==> src/rtl/sobel_window_filter_pkg.sv <==
// Shared types and the RGB444-to-gray helper for the Sobel window filter.
package sobel_pkg;

    typedef struct packed {
        logic [3:0] r;
        logic [3:0] g;
        logic [3:0] b;
    } rgb444_t;

    typedef logic [5:0]        gray_t;
    typedef logic signed [9:0] grad_t;
    typedef logic [8:0]        mag_t;

    // win[row][col]; row 0 is the top of the window, col 2 the newest column
    typedef gray_t [2:0][2:0]  window_t;

    localparam gray_t GRAY_MAX = 6'd60;

    function automatic gray_t rgb_to_gray(input rgb444_t px);
        gray_t sum;
        sum = gray_t'({2'b00, px.r}) + gray_t'({1'b0, px.g, 1'b0}) + gray_t'({2'b00, px.b});
        // Unreachable clamp for legal RGB444; documents the range downstream relies on
        return (sum > GRAY_MAX) ? GRAY_MAX : sum;
    endfunction

endpackage

==> src/rtl/sobel_window_filter_if.sv <==
// Column-in / edge-pixel-out stream between the line buffer, the filter and the frame-store path.
interface sobel_window_filter_if;
    import sobel_pkg::*;

    rgb444_t row0_pixel;
    rgb444_t row1_pixel;
    rgb444_t row2_pixel;
    logic    in_edge;
    logic    in_valid;
    rgb444_t out_pixel;
    logic    out_edge;
    logic    out_valid;

    modport master (
        output row0_pixel, row1_pixel, row2_pixel, in_edge, in_valid,
        input  out_pixel, out_edge, out_valid
    );

    modport slave (
        input  row0_pixel, row1_pixel, row2_pixel, in_edge, in_valid,
        output out_pixel, out_edge, out_valid
    );

endinterface

==> src/rtl/sobel_window_filter_kernel.sv <==
// Combinational 3x3 Sobel kernel: gray window in, signed Gx/Gy out (each within -240..240).
module sobel_kernel
    import sobel_pkg::*;
(
    input  window_t win_i,
    output grad_t   gx_o,
    output grad_t   gy_o
);

    function automatic grad_t sx(input gray_t g);
        return grad_t'({4'b0000, g});
    endfunction

    assign gx_o = (sx(win_i[0][2]) + (sx(win_i[1][2]) <<< 1) + sx(win_i[2][2]))
                - (sx(win_i[0][0]) + (sx(win_i[1][0]) <<< 1) + sx(win_i[2][0]));

    assign gy_o = (sx(win_i[0][0]) + (sx(win_i[0][1]) <<< 1) + sx(win_i[0][2]))
                - (sx(win_i[2][0]) + (sx(win_i[2][1]) <<< 1) + sx(win_i[2][2]));

endmodule

==> src/rtl/sobel_window_filter.sv <==
// 3-stage Sobel edge filter over a sliding 3x3 gray window, one RGB444 edge pixel per column.
// Define SOBEL_THRESHOLD_EN to binarise the magnitude against THRESHOLD instead of grading it.
module sobel_window_filter
    import sobel_pkg::*;
#(
`ifdef SOBEL_THRESHOLD_EN
    parameter int THRESHOLD = 64
`else
    parameter int MAG_SHIFT = 4
`endif
) (
    input  logic                  clk,
    input  logic                  rst,
    sobel_window_filter_if.slave  bus
);

    logic [3:1] vld_pipe_q;

    // Stage 1: window and position tracking
    window_t    win_q, win_d;
    logic [1:0] col_cnt_q, col_cnt_d;
    logic [1:0] line_cnt_q, line_cnt_d;
    logic       border_d;
    logic       edge1_q, border1_q;

    // Stage 2: gradients
    grad_t      gx_d, gy_d;
    grad_t      gx_q, gy_q;
    logic       edge2_q, border2_q;

    // Stage 3: magnitude to pixel
    grad_t      abs_gx, abs_gy;
    mag_t       mag;
    rgb444_t    out_pixel_q, out_pixel_d;
    logic       out_edge_q;

    always_comb begin
        col_cnt_d  = col_cnt_q;
        line_cnt_d = line_cnt_q;
        win_d      = win_q;
        if (bus.in_valid) begin
            if (bus.in_edge) begin
                col_cnt_d = 2'd0;
                if (line_cnt_q != 2'd3) line_cnt_d = line_cnt_q + 2'd1;
            end else if (col_cnt_q != 2'd2) begin
                col_cnt_d = col_cnt_q + 2'd1;
            end
            for (int r = 0; r < 3; r++) begin
                win_d[r][0] = win_q[r][1];
                win_d[r][1] = win_q[r][2];
            end
            win_d[0][2] = rgb_to_gray(bus.row0_pixel);
            win_d[1][2] = rgb_to_gray(bus.row1_pixel);
            win_d[2][2] = rgb_to_gray(bus.row2_pixel);
        end
        // Border is judged on the post-update counts so the edge column itself counts as col 0
        border_d = (col_cnt_d < 2'd2) || (line_cnt_d < 2'd3);
    end

    sobel_kernel u_kernel (
        .win_i (win_q),
        .gx_o  (gx_d),
        .gy_o  (gy_d)
    );

    always_comb begin
        abs_gx = gx_q[9] ? -gx_q : gx_q;
        abs_gy = gy_q[9] ? -gy_q : gy_q;
        mag    = mag_t'(abs_gx + abs_gy);
`ifdef SOBEL_THRESHOLD_EN
        out_pixel_d = (!border2_q && (mag >= mag_t'(THRESHOLD))) ? rgb444_t'(12'hFFF)
                                                                   : rgb444_t'(12'h000);
`else
        begin
            mag_t       shifted;
            logic [3:0] inten;
            shifted     = mag >> MAG_SHIFT;
            inten       = (shifted > mag_t'(15)) ? 4'hF : shifted[3:0];
            out_pixel_d = border2_q ? rgb444_t'(12'h000) : rgb444_t'({inten, inten, inten});
        end
`endif
    end

    always_ff @(posedge clk) begin
        if (rst) begin
            vld_pipe_q  <= '0;
            win_q       <= '0;
            col_cnt_q   <= '0;
            line_cnt_q  <= '0;
            edge1_q     <= 1'b0;
            border1_q   <= 1'b0;
            gx_q        <= '0;
            gy_q        <= '0;
            edge2_q     <= 1'b0;
            border2_q   <= 1'b0;
            out_pixel_q <= '0;
            out_edge_q  <= 1'b0;
        end else begin
            vld_pipe_q <= {vld_pipe_q[2:1], bus.in_valid};
            win_q      <= win_d;
            col_cnt_q  <= col_cnt_d;
            line_cnt_q <= line_cnt_d;
            if (bus.in_valid) begin
                edge1_q   <= bus.in_edge;
                border1_q <= border_d;
            end
            if (vld_pipe_q[1]) begin
                gx_q      <= gx_d;
                gy_q      <= gy_d;
                edge2_q   <= edge1_q;
                border2_q <= border1_q;
            end
            if (vld_pipe_q[2]) begin
                out_pixel_q <= out_pixel_d;
                out_edge_q  <= edge2_q;
            end
        end
    end

    assign bus.out_pixel = out_pixel_q;
    assign bus.out_edge  = out_edge_q;
    assign bus.out_valid = vld_pipe_q[3];

endmodule

==> src/flat_wrapper.sv <==
// flat-port wrapper written by rule: the top's interface ports become plain ports
module sobel_window_filter_flat import sobel_pkg::*;
#(

    parameter int MAG_SHIFT = 4

)
  (clk, rst, bus_row0_pixel, bus_row1_pixel, bus_row2_pixel, bus_in_edge, bus_in_valid, bus_out_pixel, bus_out_edge, bus_out_valid);
  sobel_window_filter_if bus_i ();
  input  logic clk;
  input  logic rst;
  input wire logic [$bits(bus_i.row0_pixel)-1:0] bus_row0_pixel;
  input wire logic [$bits(bus_i.row1_pixel)-1:0] bus_row1_pixel;
  input wire logic [$bits(bus_i.row2_pixel)-1:0] bus_row2_pixel;
  input wire logic [$bits(bus_i.in_edge)-1:0] bus_in_edge;
  input wire logic [$bits(bus_i.in_valid)-1:0] bus_in_valid;
  output wire logic [$bits(bus_i.out_pixel)-1:0] bus_out_pixel;
  output wire logic [$bits(bus_i.out_edge)-1:0] bus_out_edge;
  output wire logic [$bits(bus_i.out_valid)-1:0] bus_out_valid;
  assign bus_i.row0_pixel = bus_row0_pixel;
  assign bus_i.row1_pixel = bus_row1_pixel;
  assign bus_i.row2_pixel = bus_row2_pixel;
  assign bus_i.in_edge = bus_in_edge;
  assign bus_i.in_valid = bus_in_valid;
  assign bus_out_pixel = bus_i.out_pixel;
  assign bus_out_edge = bus_i.out_edge;
  assign bus_out_valid = bus_i.out_valid;
  sobel_window_filter #(.MAG_SHIFT(MAG_SHIFT)) u_core (.clk(clk), .rst(rst), .bus(bus_i));
endmodule
==> config.mk <==
export PLATFORM = ihp-sg13g2
export DESIGN_NAME = sobel_window_filter_flat
export DESIGN_NICKNAME = d
export VERILOG_FILES = /design/src/rtl/sobel_window_filter_pkg.sv /design/src/rtl/sobel_window_filter_if.sv /design/src/rtl/sobel_window_filter_kernel.sv /design/src/rtl/sobel_window_filter.sv /design/src/flat_wrapper.sv
export SDC_FILE = /design/constraint.sdc
export NUM_CORES = 1
export LEC_CHECK = 0
export BUFFER_PORTS_ARGS = -buffer_cell sg13g2_buf_2
export CAP_MARGIN = 10
export CELL_PAD_IN_SITES_DETAIL_PLACEMENT = 0
export CELL_PAD_IN_SITES_GLOBAL_PLACEMENT = 1
export CORE_ASPECT_RATIO = 2
export CORE_MARGIN = 30
export CORE_UTILIZATION = 48
export CTS_CLUSTER_DIAMETER = 100
export DETAILED_ROUTE_END_ITERATION = 16
export PLACE_DENSITY_LB_ADDON = 0.1
export SETUP_SLACK_MARGIN = 0.1
export SLEW_MARGIN = 20
export SYNTH_ARGS = -nofsm -noshare
export SYNTH_HDL_FRONTEND = slang
export SYNTH_SLANG_ARGS = --single-unit
export TNS_END_PERCENT = 50
==> constraint.sdc <==
create_clock -name clk -period 3 [get_ports clk]
set_input_delay 0.3 -clock clk [delete_from_list [all_inputs] [get_ports clk]]
set_output_delay 0.3 -clock clk [all_outputs]
set_load 0.02 [all_outputs]
==> ihp-sg13g2_excerpts/config.mk <==
# From ihp-sg13g2/config.mk (excerpt)
# A value set with ?= is a default, which the design's own settings replace.
export DONT_USE_CELLS += \
sg13g2_lgcp_1 \
sg13g2_sighold \
sg13g2_slgcp_1 \
sg13g2_dfrbp_2
export CORE_MARGIN ?= 17.5
export PLACE_DENSITY ?= 0.65
export MIN_ROUTING_LAYER    ?= Metal2
export MAX_ROUTING_LAYER    ?= Metal5
==> ihp-sg13g2_excerpts/tech.lef <==
# From ihp-sg13g2/lef/sg13g2_tech.lef (excerpt)
LAYER Metal2
  TYPE ROUTING ;
  DIRECTION VERTICAL ;
  PITCH 0.48 ;
  WIDTH 0.20 ;
END Metal2
LAYER Metal3
  TYPE ROUTING ;
  DIRECTION HORIZONTAL ;
  PITCH 0.42 ;
  WIDTH 0.20 ;
END Metal3
LAYER Metal4
  TYPE ROUTING ;
  DIRECTION VERTICAL ;
  PITCH 0.48 ;
  WIDTH 0.20 ;
END Metal4
LAYER Metal5
  TYPE ROUTING ;
  DIRECTION HORIZONTAL ;
  PITCH 0.42 ;
  WIDTH 0.20 ;
END Metal5
# From ihp-sg13g2/lef/sg13g2_stdcell.lef (excerpt)
SITE CoreSite
  CLASS CORE ;
  SIZE 0.48 BY 3.78 ;
END CoreSite
==> ihp-sg13g2_excerpts/setRC.tcl <==
# From ihp-sg13g2/setRC.tcl (excerpt)
# Resistance in kohm and capacitance in pF, per um of wire. Final timing uses extracted values instead.
set_layer_rc -layer Metal2 -resistance 2.53519E-03 -capacitance 1.69121E-04
set_layer_rc -layer Metal3 -resistance 1.54329E-03 -capacitance 1.82832E-04
set_layer_rc -layer Metal4 -resistance 6.31424E-04 -capacitance 1.66454E-04
set_layer_rc -layer Metal5 -resistance 6.84051E-04 -capacitance 8.57431E-05
set_wire_rc -signal -resistance 2.07259E-03 -capacitance 1.73072E-04
set_wire_rc -clock -resistance 2.48603E-03 -capacitance 1.44812E-04
==> ihp-sg13g2_excerpts/cells.lib <==
/* Parts of the Liberty data used for synthesis and timing (excerpt, values as in the source).
   Cells: for some kinds of gate, the type with the most total area after synthesis (run 1). It also
   covers part of the worst setup path after synthesis (run 1). Delay tables are given for some arcs
   of that path, cut to the rows and columns near its slews and loads. Of an arc's conditions, only
   those that set its delay on the path are kept. Everything else is left out. */
/* ihp-sg13g2/lib/sg13g2_stdcell_typ_1p20V_25C.lib */
library (sg13g2_stdcell_typ_1p20V_25C) {
  delay_model : table_lookup;
  capacitive_load_unit (1,pf);
  leakage_power_unit : "1pW";
  time_unit : "1ns";
  voltage_unit : "1V";
  input_threshold_pct_fall : 50;
  input_threshold_pct_rise : 50;
  nom_temperature : 25;
  nom_voltage : 1.2;
  output_threshold_pct_fall : 50;
  output_threshold_pct_rise : 50;
  slew_lower_threshold_pct_fall : 20;
  slew_lower_threshold_pct_rise : 20;
  slew_upper_threshold_pct_fall : 80;
  slew_upper_threshold_pct_rise : 80;
  operating_conditions (sg13g2_stdcell_typ_1p20V_25C) {
    process : 1;
    temperature : 25;
    voltage : 1.2;
  }
  lu_table_template (TIMING_DELAY_7x7ds1) {
    variable_1 : input_net_transition;
    variable_2 : total_output_net_capacitance;
  }
  cell (sg13g2_a21oi_1) {
    area : 9.072;
    cell_leakage_power : 114.477;
    pin (Y) {
      direction : "output";
      function : "!((A1*A2)+B1)";
      max_capacitance : 0.3;
    }
    pin (A1) {
      direction : "input";
      capacitance : 0.00301392;
      rise_capacitance : 0.00298592;
      fall_capacitance : 0.00304192;
    }
    pin (A2) {
      direction : "input";
      capacitance : 0.00304949;
      rise_capacitance : 0.00309582;
      fall_capacitance : 0.00300316;
    }
    pin (B1) {
      direction : "input";
      capacitance : 0.00287829;
      rise_capacitance : 0.0029488;
      fall_capacitance : 0.00280779;
    }
  }
  cell (sg13g2_a221oi_1) {
    area : 14.5152;
    pin (Y) {
      direction : "output";
      function : "!((A1*A2)+(B1*B2)+C1)";
      max_capacitance : 0.3;
      timing () {
        related_pin : "B2";
        timing_sense : negative_unate;
        timing_type : combinational;
        when : "(A1 * !A2 * B1 * !C1)";
        cell_rise (TIMING_DELAY_7x7ds1) {
          index_1 ("0.0186, 0.0966");
          index_2 ("0.001, 0.0234");
          values ( \
            "0.107336, 0.3069", \
            "0.136267, 0.33759" \
          );
        }
      }
    }
    pin (A1) {
      direction : "input";
      capacitance : 0.00296655;
      rise_capacitance : 0.00294125;
      fall_capacitance : 0.00299185;
    }
    pin (A2) {
      direction : "input";
      capacitance : 0.00300247;
      rise_capacitance : 0.00305076;
      fall_capacitance : 0.00295419;
    }
    pin (B1) {
      direction : "input";
      capacitance : 0.00292453;
      rise_capacitance : 0.00291621;
      fall_capacitance : 0.00293285;
    }
    pin (B2) {
      direction : "input";
      capacitance : 0.00302059;
      rise_capacitance : 0.00308525;
      fall_capacitance : 0.00295594;
    }
    pin (C1) {
      direction : "input";
      capacitance : 0.0028559;
      rise_capacitance : 0.00293337;
      fall_capacitance : 0.00277843;
    }
  }
  cell (sg13g2_buf_4) {
    area : 14.5152;
    pin (X) {
      direction : "output";
      function : "A";
      max_capacitance : 1.2;
      timing () {
        related_pin : "A";
        timing_sense : positive_unate;
        timing_type : combinational;
        cell_fall (TIMING_DELAY_7x7ds1) {
          index_1 ("0.0186, 0.0966");
          index_2 ("0.001, 0.0936, 0.156");
          values ( \
            "0.0624446, 0.126646, 0.162059", \
            "0.0998451, 0.165055, 0.200625" \
          );
        }
      }
    }
    pin (A) {
      direction : "input";
      capacitance : 0.00370215;
      rise_capacitance : 0.0038592;
      fall_capacitance : 0.00354511;
    }
  }
  cell (sg13g2_dfrbpq_1) {
    area : 48.9888;
    cell_leakage_power : 510.516;
    pin (Q) {
      direction : "output";
      function : "IQ";
      max_capacitance : 0.3;
    }
    pin (CLK) {
      direction : "input";
      capacitance : 0.00276968;
      rise_capacitance : 0.00296935;
      fall_capacitance : 0.00253673;
    }
    pin (D) {
      direction : "input";
      capacitance : 0.00141962;
      rise_capacitance : 0.00140953;
      fall_capacitance : 0.00142972;
    }
    pin (RESET_B) {
      direction : "input";
      capacitance : 0.00508666;
      rise_capacitance : 0.00509659;
      fall_capacitance : 0.00507838;
    }
    ff (IQ,IQN) {
      clear : "RESET_B'";
      clocked_on : "CLK";
      next_state : "D";
    }
  }
  cell (sg13g2_mux2_1) {
    area : 18.144;
    pin (X) {
      direction : "output";
      function : "(!S*A0)+(S*A1)";
      max_capacitance : 0.3;
      timing () {
        related_pin : "S";
        timing_sense : negative_unate;
        timing_type : combinational;
        when : "(A0 * !A1)";
        cell_rise (TIMING_DELAY_7x7ds1) {
          index_1 ("0.0186, 0.0966");
          index_2 ("0.001, 0.0234");
          values ( \
            "0.115562, 0.184804", \
            "0.148863, 0.218209" \
          );
        }
      }
    }
    pin (A0) {
      direction : "input";
      capacitance : 0.00278055;
      rise_capacitance : 0.00282301;
      fall_capacitance : 0.00273808;
    }
    pin (A1) {
      direction : "input";
      capacitance : 0.00288461;
      rise_capacitance : 0.0029269;
      fall_capacitance : 0.00284232;
    }
    pin (S) {
      direction : "input";
      capacitance : 0.00505031;
      rise_capacitance : 0.00509659;
      fall_capacitance : 0.00500403;
    }
  }
  cell (sg13g2_nand2_1) {
    area : 7.2576;
    cell_leakage_power : 81.2456;
    pin (Y) {
      direction : "output";
      function : "!(A*B)";
      max_capacitance : 0.3;
    }
    pin (A) {
      direction : "input";
      capacitance : 0.00288593;
      rise_capacitance : 0.00292764;
      fall_capacitance : 0.00284422;
    }
    pin (B) {
      direction : "input";
      capacitance : 0.00297812;
      rise_capacitance : 0.00309603;
      fall_capacitance : 0.0028602;
    }
  }
  cell (sg13g2_nand3_1) {
    area : 9.072;
    pin (Y) {
      direction : "output";
      function : "!(A*B*C)";
      max_capacitance : 0.3;
      timing () {
        related_pin : "A";
        timing_sense : negative_unate;
        timing_type : combinational;
        cell_fall (TIMING_DELAY_7x7ds1) {
          index_1 ("0.0186, 0.0966");
          index_2 ("0.001, 0.0234");
          values ( \
            "0.0439296, 0.180243", \
            "0.0694206, 0.217081" \
          );
        }
      }
    }
    pin (A) {
      direction : "input";
      capacitance : 0.00287977;
      rise_capacitance : 0.00291574;
      fall_capacitance : 0.0028438;
    }
    pin (B) {
      direction : "input";
      capacitance : 0.00300949;
      rise_capacitance : 0.00311491;
      fall_capacitance : 0.00290407;
    }
    pin (C) {
      direction : "input";
      capacitance : 0.00297917;
      rise_capacitance : 0.00310025;
      fall_capacitance : 0.00285809;
    }
  }
  cell (sg13g2_nor2_1) {
    area : 7.2576;
    pin (Y) {
      direction : "output";
      function : "!(A+B)";
      max_capacitance : 0.3;
      timing () {
        related_pin : "A";
        timing_sense : negative_unate;
        timing_type : combinational;
        cell_fall (TIMING_DELAY_7x7ds1) {
          index_1 ("0.0186, 0.0966");
          index_2 ("0.001, 0.0234, 0.039");
          values ( \
            "0.025147, 0.0766595, 0.111257", \
            "0.0514367, 0.123247, 0.160424" \
          );
        }
      }
    }
    pin (A) {
      direction : "input";
      capacitance : 0.00304068;
      rise_capacitance : 0.00301218;
      fall_capacitance : 0.00306918;
    }
    pin (B) {
      direction : "input";
      capacitance : 0.00291906;
      rise_capacitance : 0.00299277;
      fall_capacitance : 0.00284534;
    }
  }
  cell (sg13g2_o21ai_1) {
    area : 9.072;
    pin (Y) {
      direction : "output";
      function : "!((A1+A2)*B1)";
      max_capacitance : 0.3;
      timing () {
        related_pin : "A1";
        timing_sense : negative_unate;
        timing_type : combinational;
        cell_fall (TIMING_DELAY_7x7ds1) {
          index_1 ("0.0186, 0.0966, 0.174, 0.3294");
          index_2 ("0.001, 0.0234, 0.039");
          values ( \
            "0.0463427, 0.141384, 0.206096", \
            "0.0732122, 0.176555, 0.241735", \
            "0.089886, 0.206298, 0.274053", \
            "0.11147, 0.254549, 0.329951" \
          );
        }
      }
    }
    pin (A1) {
      direction : "input";
      capacitance : 0.00337155;
      rise_capacitance : 0.00346418;
      fall_capacitance : 0.00327892;
    }
    pin (A2) {
      direction : "input";
      capacitance : 0.0033406;
      rise_capacitance : 0.00352754;
      fall_capacitance : 0.00315366;
    }
    pin (B1) {
      direction : "input";
      capacitance : 0.00320963;
      rise_capacitance : 0.00329962;
      fall_capacitance : 0.00311964;
    }
  }
  cell (sg13g2_xnor2_1) {
    area : 14.5152;
    cell_leakage_power : 194.767;
    pin (Y) {
      direction : "output";
      function : "!(A^B)";
      max_capacitance : 0.3;
    }
    pin (A) {
      direction : "input";
      capacitance : 0.00562179;
      rise_capacitance : 0.00565498;
      fall_capacitance : 0.0055886;
    }
    pin (B) {
      direction : "input";
      capacitance : 0.00508831;
      rise_capacitance : 0.00510961;
      fall_capacitance : 0.00506701;
    }
  }
}
# Yosys cells after proc, flatten, opt, wreduce, memory -nomap -nowiden
# Index checks and enable logic that the tools add are counted.
# word_totals
ff_bits	98
in_bits	40
output_inout_bits	14
wordCells	65
# op_classes
addsub	21
order_cmp	6
eq_ne	2
mux	13
n_reduce_logical	1
# op_table
cell	count
$add 6x7->8	4
$add 8x6->9	3
$add 4x5->6	3
$add 6x4->6	3
$gt 6x6->1 const B	3
$mux 6	3
$mux 9	2
$neg 9->9	2
$mux 12	1
$mux 2	6
$add 10x7->10	1
$sub 10x10->10	1
$sub 9x9->10	1
$add 9x9->9	1
$gt 5x4->1 const B	1
$add 2x1->2 const B	2
$lt 2x2->1 const B	2
$mux 4	1
$ne 2x2->1 const B	2
$logic_or 1x1->1	1

# Longest topological paths before layout
# Gate-level depths: netlist (run 1).
# depth
ltp_word	6
mapped_depth	16
depth_no_buf	13

# Hierarchy
# From an unflattened synthesis (run 1), not the netlist that was laid out.
# unflattened
hier_cells	1183
hier_area_um2	15216.5
# by_module_without_submodules
mod	n_inst	cells_each	area_per_inst_um2
sobel_window_filter	1	629	9436.5
sobel_kernel	1	554	5780.0

# Least setup slack after synthesis (run 1)
# OpenSTA, ideal clock, no wires.
# synth_path
path_type	reg-to-reg
startpoint	register u_core.win_q[38] (netlist name)
endpoint	register u_core.gy_q[9]
setup_ns	0.138
t_arrival_ns	2.059
slack_ns	0.803
stages_incl_launch_ff	17
path_buffers	3
path_cell_list	dfrbpq_1 -> buf_8 -> xnor2_1 -> xor2_1 -> o21ai_1 -> a221oi_1 -> buf_2 -> nor2_1 -> or4_1 -> buf_4 -> mux2_1 -> nand3_1 -> xor2_1 -> a221oi_1 -> nor2_2 -> o21ai_1 -> a221oi_1
# synth_between
elab_chain_len	3
# synth_rtl
element	line_no	text
from (decl)	sobel_window_filter.sv:20	window_t win_q, win_d;
from (signal assigned)	sobel_window_filter.sv:100	win_q <= win_d;
$add 6x7->8	sobel_window_filter_kernel.sv:18	- (sx(win_i[2][0]) + (sx(win_i[2][1]) <<< 1) + sx(win_i[2][2]));
$add 10x7->10	sobel_window_filter_kernel.sv:18	
$sub 10x10->10	sobel_window_filter_kernel.sv:18	
to (signal assigned)	sobel_window_filter.sv:109	gy_q <= gy_d;
to (decl)	sobel_window_filter.sv:28	grad_t gx_q, gy_q;
# No other way between the ends.
# A chain may end at the register's enable or synchronous reset.

# Worst setup path in the final report (run 1)
# layout_path
startpoint	register u_core.win_q[50] (netlist name)
endpoint	register u_core.gy_q[9]
# layout_between
elab_chain_len	2
# layout_rtl
element	line_no
$add 10x7->10	sobel_window_filter_kernel.sv:18
$sub 10x10->10	sobel_window_filter_kernel.sv:18
# No other way between the ends.

# Cells and area after synthesis (run 1), for the excerpt's cell types
# synth_cells_by_type
lib_cell	count	total_area_um2
dfrbpq_1	87	4262.0
xnor2_1	117	1698.3
a21oi_1	127	1152.1
nand2_1	143	1037.8
nor2_1	124	899.9
o21ai_1	79	716.7
a221oi_1	22	319.3
nand3_1	25	226.8
mux2_1	3	54.4
buf_4	3	43.5
types not in the excerpt (25)	370	3500.9
total	1100	13911.9

# Slew, load and delay along the worst setup path after synthesis (run 1)
# OpenSTA, ideal clock, no wires.
# synth_launch
path_type	reg-to-reg
launch_clk_at_ns	0.0000
# synth_arcs
lib_cell	arc	edges	input_slew_ns	load_cap_pF	arc_delay_ns	t_out_ns
dfrbpq_1	CLK -> Q	rise -> rise	0.0000	0.0087	0.1698	0.1698
buf_8	A -> X	rise -> rise	0.0467	0.0292	0.0806	0.2504
xnor2_1	A -> Y	rise -> rise	0.0292	0.0103	0.1134	0.3638
xor2_1	B -> X	rise -> rise	0.1148	0.0153	0.1946	0.5584
o21ai_1	A1 -> Y	rise -> fall	0.1555	0.0119	0.1408	0.6992
a221oi_1	A2 -> Y	fall -> rise	0.1006	0.0027	0.1649	0.8641
buf_2	A -> X	rise -> rise	0.1048	0.0158	0.1192	0.9833
nor2_1	A -> Y	rise -> fall	0.0468	0.0026	0.0388	1.0221
or4_1	A -> X	fall -> fall	0.0247	0.0036	0.1982	1.2203
buf_4	A -> X	fall -> fall	0.0439	0.0302	0.0949	1.3152
mux2_1	S -> X	fall -> rise	0.0383	0.0029	0.1299	1.4452
nand3_1	A -> Y	rise -> fall	0.0326	0.0050	0.0735	1.5187
xor2_1	B -> X	fall -> fall	0.0691	0.0116	0.1305	1.6492
a221oi_1	B2 -> Y	fall -> rise	0.0924	0.0058	0.1774	1.8266
nor2_2	B -> Y	rise -> fall	0.1435	0.0119	0.0729	1.8995
o21ai_1	A1 -> Y	fall -> rise	0.0495	0.0029	0.0917	1.9912
a221oi_1	B1 -> Y	rise -> fall	0.0693	0.0014	0.0682	2.0593
# synth_capture
t_arrival_ns	2.0593
required_ns	2.8620
slack_ns	0.8027

==> reports/results.tsv, run 1 <==
stage	metric	value	unit
cts	cts_max_path_buffers	2	
critical_path	startpoint_type	flip-flop	
critical_path	path_delay_family	compound AO/OA/AOI/OAI gates	
logic_synthesis	synth_top_area_share	30.6	%
sta	finalCritPeriodShare	83.9	%
sta	finalCriticalPeriod	2.52	ns
cells_and_area	diodes	0	
logic_synthesis	synth_seq_cells	87	
logic_synthesis	synth_cell_types	35	
sta	fin_tns_setup	0	ns
outcome	run_status	finished with violations	
cts	clkTransAtPathRegs	0.03	ns
pwr	ir_drop	11.5	mV
critical_path	crit_chain	xnor2_1, xor2_1, o21ai_1, a221oi_1, buf_2, nor2_1, or4_1, buf_1, mux2_1, nand3_1, xor2_1, a221oi_1, nor2_2, o21ai_1, a221oi_1	
global_routing	grt_pass1_vias	6797	
drt	antenna_left	0	
cells_and_area	layout.cells.non_filler	1237	
drt	via_per_inst	5.74	
cts	clock-sinks	87	
logic_synthesis	yosysMostFrequentCell	nand2_1	
drt	drt_pre_antenna_iters	4	
sta	clock.fmax	397	MHz
outcome	violations	fanout limit	
logic_synthesis	ys_seq_area_share	30.6	%
cells_and_area	fillerInstances	1748	
drt	metal2Wirelength	16.2	mm
floorplan	ioPinCount	54	
critical_path	worstSetupEndpointType	flip-flop	
sta	drv_fanout	1	
run	drv_cap	0	
logic_synthesis	ys.warnings.count	1	
global_routing	grt_pass1_wl	42.6	mm
cells_and_area	final_nets	1270	
cts	postCtsHoldBufs	0	
drt	drt_iter0_markers	338	
pwr	powerDensity	260	mW/mm²
sta	hold_viol	0	
floorplan	die_area	0.0543	mm²
pwr	leakage	863	nW
place	hpwl	21.8	mm
global_routing	grtUsageTotal	6.66	%
critical_path	critPathKind	flip-flop to flip-flop	
sta	setup_viol	0	
floorplan	start_util	48.7	%
critical_path	worstPathRequired	3.17	ns
floorplan	n_tap_cell	0	
global_routing	antenna_found_initial	0	
drt	dr_wl_metal3	9.67	mm
sta	slew_headroom	83.3	%
floorplan	die_w	180	µm
critical_path	critical_path_arrival	2.68	ns
logic_synthesis	synthTopCellsByArea	dfrbpq_1, xnor2_1, a21oi_1	
drt	routed_wl	26.6	mm
cts	h-tree-depth	4	
cells_and_area	final_core_util	54.4	%
floorplan	core_area	0.0286	mm²
sta	tightestPinTransition	0.420	ns
global_routing	grt_max_degree	17	
sta	rsz0062_at_grt	no	
critical_path	crit_slowest_cell	dfrbpq_1	
logic_synthesis	ys.flop_type	dfrbpq_1	
cts	clk_latency	0.31	ns
cells_and_area	drive_gt1_share	6.39	%
logic_synthesis	synth_cells	1100	
cts	cts_root_buf	buf_8	
cells_and_area	syn_to_final_growth	11.7	%
critical_path	cp_slowest_stage_delay	0.26	ns
logic_synthesis	netlist_area	0.0139	mm²
global_routing	grt.overflow.total	0	
floorplan	die_h	301	µm
critical_path	crit_top_cell	a221oi_1	
cts	cts_made_buffers	17	
place	placedCellCount	1209	
sta	finalMaxSlewViolations	0	
drt	wl_per_cell	21.5	µm
cts	cts_tree	done	
critical_path	critPathBufInv	2	
drt	wl_metal4	720	µm
sta	fin_skew	0.0114	ns
logic_synthesis	synth.avg_cell_area	12.6	µm²
place	port_buffers	53	
drt	route.detailed.drc	0	
floorplan	placementRows	63	
hold_path	hold_class	input port to flip-flop	
logic_synthesis	netlist_top_cells_count	nand2_1, a21oi_1, nor2_1	
logic_synthesis	yosysTopAreaCell	dfrbpq_1	
critical_path	crit_fanout	8	
place	place_congestion	0.522	
drt	vias	7103	
critical_path	reg2reg_slack	0.48	ns
-- cell type report --
| cell class | instances | area, µm² | area share [%] |
|---|---|---|---|
| flip-flops and latches | 87 | 4260 | 27.4 |
| tie cells | 87 | 631 | 4.06 |
| inverters | 44 | 241 | 1.55 |
| repair buffers | 118 | 954 | 6.14 |
| clock buffers | 17 | 749 | 4.82 |
| multi-input cells | 875 | 8660 | 55.7 |
| clock inverters | 9 | 49.0 | 0.315 |
-- state kept, by name, summed over array words and instances, names as in the netlist --
| signal | count |
|---|---|
| u_core.col_cnt_q | 2 |
| u_core.edge2_q | 1 |
| u_core.gx_q | 9 |
| u_core.border1_q | 1 |
| u_core.win_q | 54 |
| u_core.border2_q | 1 |
| u_core.line_cnt_q | 2 |
| u_core.bus.out_pixel | 4 |
| u_core.gy_q | 8 |
| u_core.edge1_q | 1 |
| u_core.vld_pipe_q | 3 |
| u_core.bus.out_edge | 1 |
-- stage by stage --
step / hold WS, ns / cell area, µm² / power (mW) / setup slack, ns
6_report: 0.170 / 15500 / 4.04 / 0.483
2_1_floorplan: 0.279 / 14500 / 2.64 / 0.803
5_1_grt: 0.151 / 15500 / 4.25 / 0.223
3_5_place_dp: 0.288 / 14700 / 2.86 / 0.337
4_1_cts: 0.137 / 15500 / 4.08 / 0.340
3_3_place_gp: 0.285 / 14700 / 2.85 / 0.397
-- what timing repair did --
item,in CTS,in global routing
endpoints found under the setup margin,0,2
resized for setup,0,0
endpoints found under the hold margin,0,0
setup buffers,0,2
-- cells by family after synthesis --
family / synth area share, %
compound gates: 18.3
xor+xnor: 15.2
buf+inv: 7.08
flops: 30.6
mux: 0.391
other cells: 0.0522
simple gates: 28.4
-- cell usage in the layout (no fill, tap or decap), drive strengths merged, types with 5 or more instances in the layout --
| master | instances |
|---|---|
| a221oi | 22 |
| nor2b | 28 |
| or4 | 5 |
| dfrbpq | 87 |
| nand2 | 144 |
| nor2 | 126 |
| a21o | 8 |
| a21oi | 127 |
| nand3 | 25 |
| xnor2 | 117 |
| and3 | 9 |
| a22oi | 23 |
| inv | 53 |
| nand3b | 5 |
| buf | 135 |
| tiehi | 87 |
| and2 | 18 |
| nor3 | 36 |
| o21ai | 79 |
| xor2 | 29 |
| nor4 | 12 |
| or2 | 15 |
| nand2b | 25 |
| nand4 | 13 |
-- metal layers --
metal   part of all wire, %  vias to the layer above  global-route usage [%]
Metal1                    -                     3939                       -
Metal2                   61                     3048                    19.4
Metal3                   36                      116                    8.55
Metal4                  2.7                        0                  0.0575
Metal5                    0                        -                       0
-- path summary, 6_finish.rpt --
path                         start              endpoint  depth (start not counted)
hold reg to reg   u_core.win_q[28]      u_core.win_q[22]                          2
setup reg to reg  u_core.win_q[50]        u_core.gy_q[9]                         15
hold / removal                 rst  u_core.vld_pipe_q[3]                          2
setup / recovery  u_core.win_q[50]        u_core.gy_q[9]                         15
-- power by group --
group	internal [mW]	switching, mW
registers	1.69	0.0747
logic	0.467	0.606
clock network	0.807	0.389
(Power assumes the default switching activity.)
==> run 2, diff against run 1 <==
ABC_AREA = 1   (was unset)
CORE_UTILIZATION = 43   (was 48)
clock period = 2.22 ns   (was 3 ns; I/O delays follow)
==> reports/results.tsv, run 2 <==
stage	metric	value	unit	change
outcome	run_status	finished with violations		
outcome	violations	fanout limit		
global_routing	grt.overflow.total	0		unchanged
cells_and_area	diodes	0		unchanged
cts	cts_root_buf	buf_8		
sta	slew_headroom	90.8	%	+7.5 points
cells_and_area	syn_to_final_growth	17.1	%	
floorplan	die_h	291	µm	-3.2%
drt	drt_pre_antenna_iters	4		unchanged
critical_path	startpoint_type	flip-flop		
sta	finalMaxSlewViolations	0		unchanged
sta	finalCritPeriodShare	87.9	%	+4.0 points
place	hpwl	17.0	mm	-22%
drt	wl_per_cell	20.2	µm	-5.8%
place	post-place-ws	0.252	ns	-0.0855 ns
drt	wl_metal4	333	µm	-54%
pwr	leakage	876	nW	+1.5%
floorplan	die_w	176	µm	-2.7%
cells_and_area	drive_gt1_share	11.0	%	+4.6 points
drt	vias	5355		-25%
critical_path	critPathKind	flip-flop to flip-flop		
pwr	power_frac_clock	28.2	%	-1.4 points
sta	timing.final.ws_setup	0.269	ns	-0.215 ns
critical_path	crit_chain	xnor2_1, nor2_2, a21oi_2, xor2_1, xnor2_1, xnor2_1, xor2_1, xor2_1, nand2_2, nand2_2, nand2_2, nand2_2, nand2_2, nand3_1, nand3_1, a21oi_2		
floorplan	die_area	0.0511	mm²	-5.9%
logic_synthesis	synth_cells	842		-23%
run	drv_cap	0		unchanged
global_routing	grt_pass1_vias	5297		-22%
logic_synthesis	ys_seq_area_share	37.1	%	+6.5 points
global_routing	antenna_found_initial	0		unchanged
hold_path	hold_class	input port to flip-flop		
sta	fin_skew	0.00855	ns	-0.00285 ns
critical_path	critical_path_arrival	2.13	ns	-0.55 ns
pwr	powerDensity	425	mW/mm²	+64%
floorplan	placementRows	61		-3.2%
sta	finalCriticalPeriod	1.95	ns	-0.565 ns
drt	route.detailed.drc	0		unchanged
cells_and_area	layout.cells.non_filler	1019		-18%
cts	clkTransAtPathRegs	0.03	ns	about the same
floorplan	start_util	43.2	%	-5.5 points
pwr	p_comb_share	29.6	%	+3.0 points
cells_and_area	final_cell_mix	nand2_1, inv_1, o21ai_1		
logic_synthesis	synth_top_area_share	37.1	%	+6.5 points
cts	cts_tree	done		
logic_synthesis	ys.warnings.count	1		unchanged
global_routing	grt_pass1_wl	32.4	mm	-24%
drt	routed_wl	20.6	mm	-22%
cts	clock-sinks	87		unchanged
cells_and_area	stdcell_area	0.0134	mm²	-14%
place	dpl-instance-area	0.0126	mm²	-15%
drt	antenna_left	0		unchanged
logic_synthesis	synth_cell_types	29		-17%
critical_path	worstSetupEndpointType	flip-flop		
pwr	power_switching	1.57	mW	+46%
cells_and_area	top_regs	u_core.win_q (54), u_core.gx_q (9), u_core.gy_q (8)		
floorplan	core_area	0.0266	mm²	-7.0%
logic_synthesis	ys.flop_type	dfrbpq_1		
cells_and_area	final_nets	1052		-17%
critical_path	crit_slowest_cell	dfrbpq_1		
critical_path	worstPathRequired	2.39	ns	-0.78 ns
logic_synthesis	yosysTopAreaCell	dfrbpq_1		
critical_path	cp_slowest_stage_delay	0.22	ns	-0.04 ns
floorplan	ioPinCount	54		unchanged
logic_synthesis	synthTopCellsByArea	dfrbpq_1, xnor2_1, xor2_1		
drt	via_per_inst	5.26		-8.5%
cells_and_area	largest_reg_flops	54		unchanged
critical_path	crit_fanout	4		-4
sta	fin_tns_setup	0	ns	unchanged
place	port_buffers	53		unchanged
cells_and_area	layout_commonest_cell	nand2_1		
cts	clk_latency	0.30	ns	about the same
sta	drv_fanout	1		unchanged
logic_synthesis	yosysMostFrequentCell	nand2_1		
pwr	ir_drop	11.2	mV	-3.2%
sta	holdWs	0.136	ns	-0.0337 ns
pwr	switching_share	27.4	%	+0.91 points
cts	cts_max_path_buffers	2		unchanged
drt	dr_wl_metal3	7.49	mm	-23%
sta	tightestPinTransition	0.230	ns	-0.189 ns
sta	clock.fmax	513	MHz	+29%
place	placedCellCount	983		-19%
logic_synthesis	synth_seq_cells	87		unchanged
drt	metal2Wirelength	12.8	mm	-21%
critical_path	critPathBufInv	0		-2
drt	drt_iter0_markers	220		-35%
cells_and_area	regMostFlops	u_core.win_q		
global_routing	grtUsageTotal	5.53	%	-1.1 points
global_routing	grt_max_degree	17		unchanged
logic_synthesis	netlist_area	0.0115	mm²	-18%
pwr	internal_power	4.15	mW	+40%
floorplan	n_tap_cell	0		unchanged
sta	hold_viol	0		unchanged
cts	cts_made_buffers	17		unchanged
place	place_congestion	0.501		-4.0%
logic_synthesis	netlist_top_cells_count	nand2_1, o21ai_1, a21oi_1		
sta	setup_viol	0		unchanged
logic_synthesis	synth.avg_cell_area	13.6	µm²	+7.7%
critical_path	crit_top_cell	nand2_2		
pwr	share_seq_of_total_power	42.1	%	-1.7 points
critical_path	path_delay_family	XOR/XNOR gates		
cts	h-tree-depth	4		unchanged
sta	rsz0062_at_grt	yes		
==> run 2: changes by cell type after synthesis, moves of 26 or more <==
| cell | delta |
|---|---|
| inv_1 | +47 |
| nor2_1 | -90 |
| nor3_1 | -32 |
| xnor2_1 | -26 |
| a21oi_1 | -31 |
| xor2_1 | +32 |
| buf_1 | -50 |
==> run 2: area by class of cell <==
cell class / count / area, µm²
fillers: 1623 / 13100
multi-input cells: 624 / 6390
flip-flops and latches: 87 / 4270
repair buffers: 101 / 829
clock buffers: 17 / 749
tie cells: 87 / 631
inverters: 94 / 519
clock inverters: 9 / 49.0
==> run 2: worst reg2reg max path: cells and delay by family, from the launching register on <==
| kind | cells | stage delay (ns) |
|---|---|---|
| compound gates | 2 | 0.15 |
| xor+xnor | 6 | 0.96 |
| flops | 1 | 0.22 |
| simple gates | 8 | 0.50 |
==> run 2: worst paths after layout <==
| check | start | end | slack, ns | depth (start not counted) |
|---|---|---|---|---|
| max | u_core.win_q[39] | u_core.gx_q[7] | 0.27 | 16 |
| min | bus_in_edge | u_core.line_cnt_q[0] | 0.14 | 3 |
| max reg2reg | u_core.win_q[39] | u_core.gx_q[7] | 0.27 | 16 |
| min reg2reg | u_core.col_cnt_q[0] | u_core.col_cnt_q[0] | 0.29 | 2 |
==> run 2: power by group through the flow <==
stage / sequential [mW] / clock, mW / combinational, mW
finish: 2.41 / 1.61 / 1.69
global route: 2.42 / 1.71 / 1.91
CTS: 2.41 / 1.65 / 1.68
detailed placement: 2.43 / 0 / 1.67
global placement: 2.43 / 0 / 1.65
floorplan: 2.39 / 0 / 1.37
==> run 2: cell families after synthesis <==
kind of cell | count (synthesis) | synth area share (%)
other cells | 1 | 0.0633
xor+xnor | 152 | 19.2
compound gates | 213 | 17.6
simple gates | 259 | 18.8
flops | 87 | 37.1
buf+inv | 130 | 7.13
==> run 2: repair_timing <==
| item | in CTS | in global routing |
|---|---|---|
| endpoints found under the setup margin | 0 | 4 |
| hold buffers | 0 | 0 |
| resized for setup | 0 | 3 |
| setup buffers | 0 | 10 |
==> run 2: per-stage QoR <==
| step | power, mW | util [%] |
|---|---|---|
| after floorplan | 3.77 | - |
| after global placement | 4.08 | 47.3 |
| after detailed placement | 4.10 | 47.3 |
| after CTS | 5.73 | 50.3 |
| after global routing | 6.04 | 50.6 |
| final | 5.72 | 50.6 |
==> run 2: layer usage <==
metal / global-route usage, % / vias up / part of all wire (%)
Metal1: - / 3032 / -
Metal2: 15.6 / 2286 / 62
Metal3: 7.37 / 37 / 36
Metal4: 0.0696 / 0 / 1.6
Metal5: 0 / - / 0
==> run 3, diff against run 2 <==
ABC_AREA = unset   (was 1)
CORE_UTILIZATION = 44   (was 43)
==> reports/results.tsv, run 3 (same netlist as run 1, synthesis figures left out) <==
stage	metric	value	unit	change
cts	h-tree-depth	4		unchanged
critical_path	critical_path_arrival	2.39	ns	+0.26 ns
cells_and_area	regMostFlops	u_core.win_q		
floorplan	ioPinCount	54		unchanged
cells_and_area	largest_reg_flops	54		unchanged
pwr	leakage	986	nW	+13%
pwr	powerDensity	348	mW/mm²	-18%
run	drv_cap	0		unchanged
cts	clock-sinks	87		unchanged
drt	drt_pre_antenna_iters	4		unchanged
cts	clk_latency	0.30	ns	about the same
hold_path	min_from	bus_in_edge		
pwr	ir_drop	35.2	mV	+220%
sta	drv_fanout	1		unchanged
floorplan	die_h	311	µm	+7.0%
critical_path	reg2reg_slack	0.01	ns	-0.25 ns
sta	fin_skew	0.00703	ns	-0.00152 ns
cells_and_area	final_core_util	51.9	%	+1.3 points
floorplan	n_tap_cell	0		unchanged
cells_and_area	final_cell_mix	nand2_1, a21oi_1, nor2_1		
floorplan	start_util	44.5	%	+1.3 points
floorplan	die_w	186	µm	+5.8%
outcome	violations	fanout limit		
critical_path	crit_fanout	7		+3
critical_path	reg2regPathDepth	16		unchanged
cells_and_area	fillerInstances	1976		+22%
cells_and_area	syn_to_final_growth	16.6	%	
hold_path	min_delay_path_depth	3		unchanged
critical_path	critPathKind	flip-flop to flip-flop		
drt	antenna_left	0		unchanged
sta	finalMaxSlewViolations	0		unchanged
cts	cts_max_path_buffers	2		unchanged
hold_path	hold_end	u_core.line_cnt_q[1]		
cts	postCtsHoldBufs	0		unchanged
drt	via_per_inst	5.74		+9.2%
sta	finalCritPeriodShare	99.3	%	+11 points
global_routing	grt_max_degree	17		unchanged
critical_path	crit_chain	buf_2, xnor2_1, xor2_1, buf_2, nor4_1, or4_1, nor4_2, or2_1, a221oi_1, nor4_2, buf_8, o21ai_1, and4_1, and4_1, a21oi_1, or2_1		
critical_path	path_depth	16		unchanged
cells_and_area	drive_gt1_share	8.87	%	-2.1 points
cts	cts_made_buffers	17		unchanged
critical_path	critPathBufInv	3		+3
drt	top_layer_used	Metal4		
global_routing	grtUsageTotal	6.74	%	+1.2 points
hold_path	hold_class	input port to flip-flop		
sta	clock.fmax	453	MHz	-12%
drt	route.detailed.drc	0		unchanged
drt	wl_metal4	929	µm	+180%
critical_path	worstPathRequired	2.41	ns	+0.02 ns
global_routing	grt.overflow.total	0		unchanged
sta	finalCriticalPeriod	2.21	ns	+0.254 ns
drt	wl_per_cell	21.7	µm	+7.4%
critical_path	worstSetupEndpointType	flip-flop		
critical_path	rr_endpoint	u_core.gx_q[9]		
drt	dr_wl_metal3	10.3	mm	+38%
place	port_buffers	53		unchanged
cts	cts_tree	done		
pwr	total_power	5.64	mW	-1.4%
drt	drt_iter0_markers	359		+63%
cells_and_area	layout_commonest_cell	nand2_1		
floorplan	placementRows	66		+8.2%
drt	vias	7503		+40%
sta	slew_headroom	86.6	%	-4.2 points
cells_and_area	final_nets	1341		+27%
global_routing	antenna_found_initial	0		unchanged
critical_path	r2r_start	u_core.win_q[38]		
sta	tightestPinTransition	0.336	ns	+0.105 ns
global_routing	grt_pass1_vias	7258		+37%
drt	routed_wl	28.4	mm	+38%
global_routing	grt_pass1_wl	45.6	mm	+41%
critical_path	cp_slowest_stage_delay	0.22	ns	about the same
critical_path	path_delay_family	simple AND/OR/NAND/NOR gates		
cells_and_area	top_regs	u_core.win_q (54), u_core.gx_q (9), u_core.gy_q (8)		
sta	rsz0062_at_grt	yes		
cts	cts_root_buf	buf_8		
place	place_congestion	0.512		+2.2%
drt	metal2Wirelength	17.2	mm	+34%
floorplan	core_area	0.0313	mm²	+18%
place	hpwl	23.3	mm	+37%
outcome	run_status	finished with violations		
floorplan	die_area	0.0579	mm²	+13%
cells_and_area	diodes	0		unchanged
sta	setup_viol	0		unchanged
sta	hold_viol	0		unchanged
cts	clkTransAtPathRegs	0.03	ns	about the same
critical_path	startpoint_type	flip-flop		
critical_path	crit_slowest_cell	nor4_1		
-- run 3: where the power goes --
part	total, mW	internal, mW	switching (mW)
sequential	2.38	2.29	0.0873
clock	1.62	1.09	0.528
combinational	1.64	0.746	0.894
-- run 3: metal layers --
metal   vias up  global-route usage (%)
Metal4        0                   0.181
Metal3      129                    8.98
Metal2     3297                    18.8
Metal1     4077                       -
Metal5        -                       0
-- run 3: area by class of cell --
class | count | area (µm²) | area share [%]
Clock inverter | 9 | 49.0 | 0.302
Multi-Input combinational cell | 875 | 8730 | 53.8
Inverter | 44 | 241 | 1.49
Sequential cell | 87 | 4270 | 26.3
Tie cell | 87 | 631 | 3.89
Clock buffer | 17 | 749 | 4.62
Timing Repair Buffer | 189 | 1550 | 9.55
-- run 3: how the worst max path moves through the flow --
stage	start	to
after CTS	u_core.win_q[38]	u_core.gx_q[9]
final	u_core.win_q[38]	u_core.gx_q[9]
after detailed placement	u_core.win_q[38]	u_core.gx_q[9]
after global routing	u_core.win_q[38]	u_core.gy_q[9]
after floorplan	u_core.win_q[50]	u_core.gy_q[9]
after global placement	u_core.win_q[38]	u_core.gy_q[9]
-- run 3: what timing repair did --
action,4_1_cts,5_1_grt
pin swaps,11,21
setup endpoints to repair,7,13
gates resized for setup,10,16
setup buffers,7,2
-- run 3: metrics by stage --
step / area (µm²) / hold slack (ns) / TNS (ns) / setup WS (ns) / cells
floorplan: 14500 / 0.279 / 0 / 0.0494 / 1186
global placement: 15300 / 0.283 / 0 / 0.0467 / 1273
detailed placement: 15300 / 0.285 / -0.0661 / -0.0343 / 1273
CTS: 16200 / 0.119 / 0 / 0.0129 / 1306
global route: 16200 / 0.117 / -1.06 / -0.182 / 1308
finish: 16200 / 0.137 / 0 / 0.0148 / 1308
-- run 3: worst min-delay path: cells and delay by family --
kind | cells | cell delay (ns)
and+or+nand+nor | 1 | 0.05
AOI/OAI and AO/OA | 1 | 0.06
buffers and inverters | 1 | 0.08
